[config.mk]
export PLATFORM = ihp-sg13g2
export DESIGN_NAME = mem_wb_stage
export DESIGN_NICKNAME = d
export VERILOG_FILES = /design/src/rtl/mem_wb_stage.sv
export SDC_FILE = /design/constraint.sdc
export NUM_CORES = 1
export LEC_CHECK = 0
export BUFFER_PORTS_ARGS = -buffer_cell sg13g2_buf_2
export CAP_MARGIN = 20
export CORE_ASPECT_RATIO = 1.2
export CORE_MARGIN = 22
export CORE_UTILIZATION = 57
export CTS_BUF_LIST = sg13g2_buf_4
export CTS_CLUSTER_SIZE = 8
export DETAILED_ROUTE_END_ITERATION = 7
export PLACE_DENSITY = 0.93
export REMOVE_ABC_BUFFERS = 1
export SKIP_CTS_REPAIR_TIMING = 1
export SLEW_MARGIN = 10
export SYNTH_ARGS = -nofsm -noshare
export SYNTH_HDL_FRONTEND = slang
export SYNTH_SLANG_ARGS = --single-unit
[constraint.sdc]
create_clock -name CLK -period 3.95 [get_ports CLK]
set_input_delay 0.395 -clock CLK [delete_from_list [all_inputs] [get_ports CLK]]
set_output_delay 0.395 -clock CLK [all_outputs]
set_load 0.05 [all_outputs]
[src/rtl/mem_wb_stage.sv]
// MEM/WB pipeline register with load formatting and writeback select.
// Drives the register file write port, forwarding qualifier and retire count.
module mem_wb_stage #(
  parameter int XLEN  = 32,
  parameter int RET_W = 32
) (
  input  logic             CLK,
  input  logic             RESET,
  input  logic             STALL,
  input  logic             FLUSH,
  input  logic             VALID_IN,
  input  logic [4:0]       RD_IN,
  input  logic             REGWRITE_IN,
  input  logic [1:0]       WBSEL_IN,
  input  logic [2:0]       FUNCT3_IN,
  input  logic [XLEN-1:0]  ALU_RESULT_IN,
  input  logic [XLEN-1:0]  MEM_RDATA_IN,
  input  logic [XLEN-1:0]  PC4_IN,
  output logic [XLEN-1:0]  WB_DATA,
  output logic [4:0]       WB_ADDR,
  output logic             WB_WRITE,
  output logic             WB_VALID,
  output logic             FWD_VALID,
  output logic [RET_W-1:0] RET_COUNT
);

  logic [1:0]       off;
  logic [7:0]       byte_v;
  logic [15:0]      half_v;
  logic [XLEN-1:0]  load_v;
  logic [XLEN-1:0]  data_d, data_q;
  logic [4:0]       addr_q;
  logic             write_d, write_q;
  logic             valid_q;
  logic [RET_W-1:0] ret_q;

  assign off = ALU_RESULT_IN[1:0];

  always_comb begin
    byte_v = MEM_RDATA_IN[7:0];
    unique case (off)
      2'd0: byte_v = MEM_RDATA_IN[7:0];
      2'd1: byte_v = MEM_RDATA_IN[15:8];
      2'd2: byte_v = MEM_RDATA_IN[23:16];
      2'd3: byte_v = MEM_RDATA_IN[31:24];
    endcase
    half_v = off[1] ? MEM_RDATA_IN[31:16]
                    : MEM_RDATA_IN[15:0];
  end

  // Undefined funct3 codes fall back to a full word
  always_comb begin
    load_v = MEM_RDATA_IN;
    case (FUNCT3_IN)
      3'b000:  load_v = {{24{byte_v[7]}}, byte_v};
      3'b001:  load_v = {{16{half_v[15]}}, half_v};
      3'b100:  load_v = {24'd0, byte_v};
      3'b101:  load_v = {16'd0, half_v};
      default: load_v = MEM_RDATA_IN;
    endcase
  end

  always_comb begin
    data_d = ALU_RESULT_IN;
    unique case (1'b1)
      (WBSEL_IN == 2'b01): data_d = load_v;
      (WBSEL_IN == 2'b10): data_d = PC4_IN;
      default:             data_d = ALU_RESULT_IN;
    endcase
  end

  assign write_d = VALID_IN & REGWRITE_IN
                 & (RD_IN != 5'd0);

  always_ff @(posedge CLK) begin
    if (RESET) begin
      data_q  <= '0;
      addr_q  <= '0;
      write_q <= 1'b0;
      valid_q <= 1'b0;
      ret_q   <= '0;
    end else if (FLUSH) begin
      data_q  <= '0;
      addr_q  <= '0;
      write_q <= 1'b0;
      valid_q <= 1'b0;
    end else if (!STALL) begin
      data_q  <= data_d;
      addr_q  <= RD_IN;
      write_q <= write_d;
      valid_q <= VALID_IN;
      if (VALID_IN)
        ret_q <= ret_q + {{(RET_W-1){1'b0}}, 1'b1};
    end
  end

  assign WB_DATA   = data_q;
  assign WB_ADDR   = addr_q;
  assign WB_WRITE  = write_q;
  assign WB_VALID  = valid_q;
  assign FWD_VALID = write_q;
  assign RET_COUNT = ret_q;

endmodule

## Yosys cells after proc, flatten, opt, wreduce, memory -nomap -nowiden

Index checks and enable logic that the tools add are counted.

| storage, ports and cells | value |
|---|---|
| bits in writable memories | 0 |
| bits in read-only memories | 0 |
| output and inout port bits | 72 |
| memories | 0 |
| register bits | 71 |
| latch bits | 0 |

| cells by class | value |
|---|---|
| reduce and logical (&&, ||, !) cells | 5 |
| multipliers | 0 |
| multiplexer cells | 4 |
| divide/modulo/power cells | 0 |
| $lt $le $gt $ge | 0 |
| eq/ne operators | 8 |
| bitwise logic cells | 4 |
| shifts and indexed selects | 0 |
| add/sub/neg operators | 1 |

Operator list:

| cell | count |
|---|---|
| one-hot mux 32 bit (4 select lines) | 1 |
| one-hot mux 32 bit (2 select lines) | 1 |
| adder 32 x 1 -> 32 bit (second input constant) | 1 |
| one-hot mux 8 bit (4 select lines) | 1 |
| two-way mux 16 bit | 1 |
| == test 2 bit (second input constant) | 3 |
| == test 3 bit (second input constant) | 2 |
| nonzero test 5 bit | 1 |
| == test 2 x 1 -> 1 bit (second input constant) | 2 |
| == test 3 x 1 -> 1 bit (second input constant) | 1 |
| zero test 3 bit | 1 |
| AND reduction 3 bit | 1 |
| bitwise AND 1 bit | 2 |
| zero test 2 bit | 1 |
| NOT 1 bit | 2 |
| OR reduction 2 bit | 1 |

## Depth between registers and ports, before layout

Gate-level depths: netlist of the first run.

| logic depth | value |
|---|---|
| depth after elaboration | 4 |
| mapped depth | 8 |
| depth with buffers taken out | 5 |

## Worst setup path after synthesis of the first run

OpenSTA, ideal clock, no wires.

| timing | value |
|---|---|
| path type | flip-flop to flip-flop |
| start | register ret_q[2], in the netlist RET_COUNT[2] |
| end | register ret_q[28], in the netlist RET_COUNT[28] |
| cell stages (with the launch flop) | 8 |
| slack | 2.464 ns |
| buffers on the path | 2 |
| arrival time | 1.365 ns |
| required time | 3.830 ns |
| clock period less this slack | 1.486 ns |
| cell sequence | dfrbpq_1 -> and4_2 -> and4_1 -> buf_8 -> nand4_1 -> buf_4 -> or3_1 -> a21oi_2 |

| on the way | value |
|---|---|
| cells in the longest elaborated chain, start to end | 1 |

RTL lines:

| item | RTL line | source |
|---|---|---|
| from (decl) | 35 | `logic [RET_W-1:0] ret_q;` |
| from (signal assigned) | 93 | `ret_q <= ret_q + {{(RET_W-1){1'b0}}, 1'b1};` |
| adder 32 x 1 -> 32 bit | 93 |  |

No other way between the ends.
A chain may end at the register's enable or synchronous reset.

## Final worst setup path of the first run

| timing | value |
|---|---|
| start | register ret_q[2], in the netlist RET_COUNT[2] |
| end | register ret_q[29], in the netlist RET_COUNT[29] |

The elaborated chain is that of the path after synthesis.

==> results.toml, run 1 <==
[final_layout]
final_layout_size_suffix_gt1_frac = 0.2608
nets = 918
final.fill_count = 667
synthToLayoutAreaGrowth_pct = 28.32
n_antenna_cell = 0
final_util = 0.7409
final_cells = 813

[timing]
drv_slew = 0
fanout_violations = 1
max_freq_ghz = 0.5877
period_share = 0.4308
final.min_clock_period_ns = 1.702
hold_violations = 0
slew_headroom = 0.8606
worstMarginPinSlew_ns = 0.3495
finalClockSkew_ns = 0.005221
fin_tns_setup_ns = 0
setup-violations-final = 0
rsz0062_at_grt = "no"

[logic_synthesis]
synthXorXnorAreaFrac = 0.04285
synth_ff_type = "dfrbpq_1"
synthTopCellsByArea = "dfrbpq_1, a221oi_1, mux2_1"
yosys.cell_types.count = 35
synthDominantCellAreaShare = 0.4107
synth.avg_cell_area_um2 = 15.95
synth.most_common_cell = "dfrbpq_1"
yosys_register_bits = 71
synth_warnings = 1
synth_comb_area_leader = "compound AO/OA/AOI/OAI gates"
synthTopCellsByCount = "dfrbpq_1, a221oi_1, buf_1"
synthMuxAreaShare = 0.07542
synth_compound_area_frac = 0.1974
synth_area_leader_cell = "dfrbpq_1"
syn_area_mm2 = 0.008470
yosys.area_share.simple = 0.1969
synth_seq_area_share = 0.4107
synthCells = 531

[grt]
antenna_found_initial = 0
grtUsageTotal = 0.1102
grt_max_degree = 17
grt_pass1_vias = 4816
grt_pass1_wl_mm = 34.00
overflow = 0

[detailed_routing]
drc = 0
dr.pass1.iters = 4
wire_per_inst_um = 27.96
drt-vias-per-instance = 6.153
detail-route-antenna-nets = 0
drt-metal2-wl_mm = 11.26
route.metal4.wl_mm = 1.541
route.metal3.wl_mm = 9.901
drtIter0Drc = 347
wirelength_mm = 22.73
dr_total_vias = 5002

[placement]
dpl.hpwl_mm = 19.13
routabilityCongestion = 0.6366
dp_cells = 787
io_buffers = 183

[setup_path]
arrival_ns = 1.85
setup.worst_path.class = "flop to flop"
cp_slowest_cell = "nand4_1"
cp_cell_sequence = "and4_2 > and4_1 > nand4_1 > buf_1 > or3_2 > a21oi_1"
start_kind = "flop"
crit_path_max_fanout = 7
cp-startpoint = "RET_COUNT[2]"
rrSetupSlack_ns = 2.25
endpoint_kind = "flop"
timing.rr.start = "RET_COUNT[2]"
r2r-end = "RET_COUNT[29]"
cp_data_required_time_ns = 4.10
path_depth = 6
crit_family = "simple AND/OR/NAND/NOR gates"
critPathMaxStageDelay_ns = 0.36
reg2reg_depth = 6
crit_end = "RET_COUNT[29]"
path_buf_inv = 1

[clock_network]
ctsLongestPathBuffers = 2
cts_tree = "done"
clock_sinks = 71
clock_latency_ns = 0.27
clk_pin_slew_ns = 0.04
clockRootBuffer = "buf_4"
htree_levels = 4
cts_buffers = 17

[floorplan]
io_pins = 184
core_area_mm2 = 0.01467
die_x_um = 155.3
dieHeight_um = 177.5
initial_core_util = 0.5774
dieArea_mm2 = 0.02757
nWellTaps = 0
row_count = 35

[pwr]
peakVddDrop_uv = 2496
leakagePower_nw = 300.5
p_per_area_mw_per_mm2 = 143.7

[status]
violations = "fanout limit"
status = "finished, violations left"

[hold_path]
hold_class = "input pin to flop"

[job]
max_cap_viol_count = 0
routing by layer:
metal | track usage | share of wire | up-vias
Metal1 | - | - | 2477
Metal2 | 0.2875 | 0.50 | 2252
Metal3 | 0.1649 | 0.44 | 268
Metal4 | 0.004033 | 0.068 | 5
Metal5 | 0 | 0.0012 | -
logic make-up (layout without fill, tap and decap cells):
kind of cell / Yosys count / count (layout)
flops: 71 / 71
buf+inv: 84 / 296
xor+xnor: 25 / 25
mux: 33 / 33
other cells: 1 / 71
compound gates: 139 / 139
simple gates: 178 / 178
how the worst min path moves through the flow:
stage / from / to / slack, ns / cells after the start
floorplan: WB_ADDR[0] / WB_ADDR[0] / 0.42 / 2
global placement: WB_ADDR[3] / WB_ADDR[3] / 0.29 / 2
detailed placement: WB_ADDR[4] / WB_ADDR[4] / 0.29 / 2
CTS: RESET / RET_COUNT[12] / 0.29 / 2
global route: RD_IN[1] / WB_ADDR[1] / 0.27 / 3
finish: RESET / RET_COUNT[12] / 0.30 / 2
state kept, by name, summed over array words and instances (netlist names):
signal and count:
WB_VALID 1, FWD_VALID 1, WB_DATA 32, WB_ADDR 5, RET_COUNT 32
stage by stage:
step	area (um2)	hold slack (ns)	setup slack, ns	power, mW
floorplan	8499	0.4217	2.242	1.121
global placement	10570	0.2889	2.119	1.222
detailed placement	10570	0.2912	2.072	1.229
CTS	10870	0.2863	2.269	1.566
global route	10870	0.2679	2.165	1.620
finish	10870	0.3019	2.248	1.562
power by group:
part           switching [mW]  internal [mW]
logic                   0.130         0.0953
registers             0.00667          0.990
clock network           0.176          0.164
total                   0.313           1.25
placed cells by master (no fill, tap or decap), types with 14 or more instances in the layout:
cell        n
a22oi_1    36
mux2_1     31
a221oi_1   54
tiehi      71
inv_1      39
or2_1      17
nand2b_1   15
o21ai_1    14
nor2b_1    25
buf_2     183
a21oi_1    22
buf_1      57
dfrbpq_1   71
buf_4      17
xor2_1     17
nor2_1     36
nand2_1    22
worst reg2reg max path: cells and delay by family (launching register included):
family                 cells  stage delay, ns
buffers and inverters      1            0.21
and+or+nand+nor            4            1.05
DFF                        1            0.24
AOI/OAI and AO/OA          1            0.07
layout make-up:
cell class	count	area, um2	share of cell area
Multi-Input combinational cell	375	4342	0.3995
Sequential cell	71	3478	0.3200
Timing Repair Buffer	240	2074	0.1908
Tie cell	71	515.3	0.04741
Clock buffer	17	246.8	0.02270
Inverter	30	163.3	0.01502
Clock inverter	9	48.99	0.004507
(Power assumes the default switching activity.)
==> run 2, diff against run 1 <==
--- a/config.mk
+++ b/config.mk
@@ -9,11 +9,11 @@
 export CAP_MARGIN = 20
 export CORE_ASPECT_RATIO = 1.2
 export CORE_MARGIN = 22
-export CORE_UTILIZATION = 57
+export CORE_UTILIZATION = 48
 export CTS_BUF_LIST = sg13g2_buf_4
 export CTS_CLUSTER_SIZE = 8
 export DETAILED_ROUTE_END_ITERATION = 7
-export PLACE_DENSITY = 0.93
+export PLACE_DENSITY = 0.84
 export REMOVE_ABC_BUFFERS = 1
 export SKIP_CTS_REPAIR_TIMING = 1
 export SLEW_MARGIN = 10
==> constraint.sdc (replaced) <==
create_clock -name CLK -period 1.4 [get_ports CLK]
set_input_delay 0.14 -clock CLK [delete_from_list [all_inputs] [get_ports CLK]]
set_output_delay 0.14 -clock CLK [all_outputs]
set_load 0.05 [all_outputs]
==> run 2 against run 1 <==
  * The run still ends with fanout limit unresolved
  * Cell count rose by 3.6%
  * Design area is 2.6% higher
  * Global-route usage fell by 1.1 points
  * First-iteration DRC count is 13% higher
  * Clock-buffer cell count is the same
  * Highest routed layer unchanged
==> results.toml, run 2 (same netlist as run 1, synthesis figures left out) <==
[status]
status = "finished, violations left"
violations = "fanout limit"

[setup_path]
arrival_ns = 1.49
cp_data_required_time_ns = 1.56
endpoint_kind = "flop"
crit_path_max_fanout = 4
start_kind = "flop"
cp_cell_sequence = "and4_2 > and4_2 > nand4_1 > buf_1 > buf_1 > or3_2 > a21oi_2"
cp_slowest_cell = "dfrbpq_2"
critPathMaxStageDelay_ns = 0.20
crit_family = "simple AND/OR/NAND/NOR gates"
setup.worst_path.class = "flop to flop"
path_buf_inv = 2

[pwr]
p_per_area_mw_per_mm2 = 395.7
leakagePower_nw = 449.3
total_power_mw = 4.414
peakVddDrop_uv = 6853

[clock_network]
clock_sinks = 71
clockRootBuffer = "buf_4"
cts_buffers = 17
clock_latency_ns = 0.29
htree_levels = 4
ctsLongestPathBuffers = 2
clk_pin_slew_ns = 0.04
cts_tree = "done"

[timing]
slew_headroom = 0.8889
max_freq_ghz = 0.7503
setup-violations-final = 0
drv_slew = 0
finalClockSkew_ns = 0.006885
period_share = 0.9521
hold_violations = 0
rsz0062_at_grt = "no"
worst_hold_slack_ns = 0.02941
final.min_clock_period_ns = 1.333
fanout_violations = 1
worstMarginPinSlew_ns = 0.2786

[floorplan]
io_pins = 184
row_count = 38
nWellTaps = 0
die_x_um = 165.3
initial_core_util = 0.4875
core_area_mm2 = 0.01737
dieHeight_um = 189.5
dieArea_mm2 = 0.03132

[final_layout]
final_area_mm2 = 0.01115
final_layout_size_suffix_gt1_frac = 0.2755
synthToLayoutAreaGrowth_pct = 31.70
n_antenna_cell = 0
final_util = 0.6420
layout_common_cells = "buf_2, buf_1, tiehi"
final.fill_count = 895
multi_input_area_mm2 = 0.004358
final_cells = 842
layout_commonest_cell = "buf_2"
nets = 947
seq_area_mm2 = 0.003495

[detailed_routing]
drt-vias-per-instance = 6.019
drc = 0
dr.pass1.iters = 4
wirelength_mm = 23.43
detail-route-antenna-nets = 0
wire_per_inst_um = 27.83
dr_total_vias = 5068
drtIter0Drc = 392

[placement]
io_buffers = 183
dpl.hpwl_mm = 19.77
placed_area_mm2 = 0.01077
routabilityCongestion = 0.6381
dp_cells = 808

[grt]
antenna_found_initial = 0
grt_max_degree = 17
overflow = 0
grtUsageTotal = 0.09943
grt_pass1_vias = 5005
grt_pass1_wl_mm = 34.96

[job]
max_cap_viol_count = 0

[hold_path]
hold_class = "input pin to flop"
==> run 2: cell type report <==
class,count,area share
multi-input cells,375,0.3907
flip-flops and latches,71,0.3133
repair buffers,269,0.2087
clock inverters,9,0.004392
clock buffers,17,0.02212
inverters,30,0.01464
tie cells,71,0.04619
==> run 2: worst paths after layout <==
check / from / endpoint / slack, ns / cells after the start
max: RET_COUNT[23] / RET_COUNT[31] / 0.07 / 7
min: RESET / RET_COUNT[9] / 0.03 / 2
max reg2reg: RET_COUNT[23] / RET_COUNT[31] / 0.07 / 7
min reg2reg: WB_ADDR[2] / WB_ADDR[2] / 0.30 / 2
==> run 2: routing by layer <==
metal,wire length (um),share of wire,global-route usage,vias up
Metal5,1,0.000043,0,-
Metal4,1261,0.054,0.004581,2
Metal3,10430,0.45,0.1551,234
Metal2,11740,0.50,0.2475,2283
Metal1,-,-,-,2549
==> run 2: worst reg2reg max path, stage delays in order (launching register included) <==
cell and delay (ns):
dfrbpq_2 0.20, and4_2 0.19, and4_2 0.18, nand4_1 0.18, buf_1 0.12, buf_1 0.08, or3_2 0.19, a21oi_2 0.08
==> run 2: power breakdown <==
group,total [mW],switching (mW),internal (mW)
Sequential,2.81,0.0174,2.79
Clock,0.953,0.492,0.461
Combinational,0.649,0.371,0.278
Total,4.41,0.880,3.53
==> run 2: metrics by stage <==
step | setup TNS (ns) | setup WS, ns
floorplan | -1.893 | -0.3084
global placement | 0 | 0.07228
detailed placement | -0.002211 | -0.002211
CTS | -0.02802 | -0.02802
global route | 0 | 0.008313
finish | 0 | 0.06713
==> run 3, diff against run 2 <==
--- a/config.mk
+++ b/config.mk
@@ -9,11 +9,10 @@
 export CAP_MARGIN = 20
 export CORE_ASPECT_RATIO = 1.2
 export CORE_MARGIN = 22
-export CORE_UTILIZATION = 48
-export CTS_BUF_LIST = sg13g2_buf_4
+export CORE_UTILIZATION = 52
 export CTS_CLUSTER_SIZE = 8
 export DETAILED_ROUTE_END_ITERATION = 7
-export PLACE_DENSITY = 0.84
+export PLACE_DENSITY = 0.86
 export REMOVE_ABC_BUFFERS = 1
 export SKIP_CTS_REPAIR_TIMING = 1
 export SLEW_MARGIN = 10
==> constraint.sdc (replaced) <==
create_clock -name CLK -period 1.3 [get_ports CLK]
set_input_delay 0.13 -clock CLK [delete_from_list [all_inputs] [get_ports CLK]]
set_output_delay 0.13 -clock CLK [all_outputs]
set_load 0.05 [all_outputs]
==> run 3 against run 2 <==
  * The flow still finishes with violations (fanout limit)
  * Hold slack lost 0.023 ns
  * Clock power grew 65%
  * Critical path type unchanged
  * Largest power group unchanged
  * Sequential power grew 8.2%
  * Maximum frequency grew 4.7%
  * First-iteration DRC count grew 12%
  * Clock skew shrank 0.0047 ns
  * Global-route usage grew 0.51 points
  * Via count shrank 0.67%
==> results.toml, run 3 (same netlist as run 1, synthesis figures left out) <==
[final_layout]
layout_commonest_cell = "buf_2"
n_antenna_cell = 0
layout_common_cells = "buf_2, buf_1, tiehi"
final_area_mm2 = 0.01137
final_util = 0.7192
final.fill_count = 759
nets = 951
final_layout_size_suffix_gt1_frac = 0.2707
final_cells = 846
synthToLayoutAreaGrowth_pct = 34.23

[placement]
routabilityCongestion = 0.6296
placed_area_mm2 = 0.01076
dpl.hpwl_mm = 19.16
io_buffers = 183
dp_cells = 807
pre_cts_ws_ns = -0.002226

[status]
status = "finished, violations left"
violations = "fanout limit"

[hold_path]
hold_class = "input pin to flop"
hold_depth = 3

[setup_path]
setup.worst_path.class = "flop to flop"
cp_data_required_time_ns = 1.50
crit_path_max_fanout = 6
endpoint_kind = "flop"
arrival_ns = 1.47
start_kind = "flop"
reg2reg_depth = 6

[clock_network]
clockRootBuffer = "buf_4"
cts_buffers = 17
ctsLongestPathBuffers = 2
clock_latency_ns = 0.33
clk_pin_slew_ns = 0.03
cts_tree = "done"
clock_sinks = 71
htree_levels = 4

[grt]
grt_max_degree = 17
grtUsageTotal = 0.1045
grt_pass1_vias = 5050
grt_pass1_wl_mm = 34.59
overflow = 0
antenna_found_initial = 0

[timing]
fanout_violations = 1
worst_slack_ns = 0.02702
fin_tns_setup_ns = 0
finalClockSkew_ns = 0.002174
drv_slew = 0
worstMarginPinSlew_ns = 0.2915
rsz0062_at_grt = "yes"
final.min_clock_period_ns = 1.273
setup-violations-final = 0
hold_violations = 0
period_share = 0.9792
worst_hold_slack_ns = 0.006197
slew_headroom = 0.8837
max_freq_ghz = 0.7856

[job]
max_cap_viol_count = 0

[detailed_routing]
wire_per_inst_um = 27.62
dr.pass1.iters = 5
detail-route-antenna-nets = 0
drt-vias-per-instance = 5.950
dr_total_vias = 5034
wirelength_mm = 23.36
drc = 0
drtIter0Drc = 438

[pwr]
peakVddDrop_uv = 9781
p_per_area_mw_per_mm2 = 466.9
leakagePower_nw = 345.0
total_power_mw = 5.308

[floorplan]
dieArea_mm2 = 0.02950
die_x_um = 160.5
row_count = 36
nWellTaps = 0
io_pins = 184
core_area_mm2 = 0.01581
initial_core_util = 0.5358
dieHeight_um = 183.8
run 3: cell types whose count changed in the layout (fill, tap and decap cells not counted), sizes merged:
cell / delta
dlygate4sd3: +6
buf: -2
run 3: final timing paths:
check	start	endpoint	slack (ns)
worst max-delay path	RET_COUNT[11]	RET_COUNT[19]	0.03
worst min-delay path	VALID_IN	WB_VALID	0.006
worst max register to register	RET_COUNT[11]	RET_COUNT[19]	0.03
worst min register to register	WB_ADDR[2]	WB_ADDR[2]	0.31
run 3: layout make-up:
class                      instances  area, um2  area share
multi-input combinational        375       4344      0.3821
inverter                          30      163.3     0.01436
tie                               71      515.3     0.04532
sequential                        71       3489      0.3069
clock inverter                     9      48.99    0.004309
timing repair buffer             273       2417      0.2126
clock buffer                      17      391.9     0.03447
run 3: worst max-delay path, cell delays in order, from the launching register on:
cell	delay (ns)
dfrbpq_2	0.21
and4_2	0.21
and4_2	0.24
buf_1	0.12
nand4_1	0.15
xor2_1	0.13
nor2_1	0.08
run 3: power breakdown:
group / switching, mW / total (mW) / internal, mW
combinational: 0.395 / 0.702 / 0.307
clock: 0.623 / 1.57 / 0.948
sequential: 0.0194 / 3.04 / 3.02
run 3: metal layers:
metal	wire length (um)	GRT usage	share of wire
Metal5	11	0	0.00047
Metal3	10050	0.1617	0.43
Metal4	1241	0.004043	0.053
Metal2	12060	0.2653	0.52
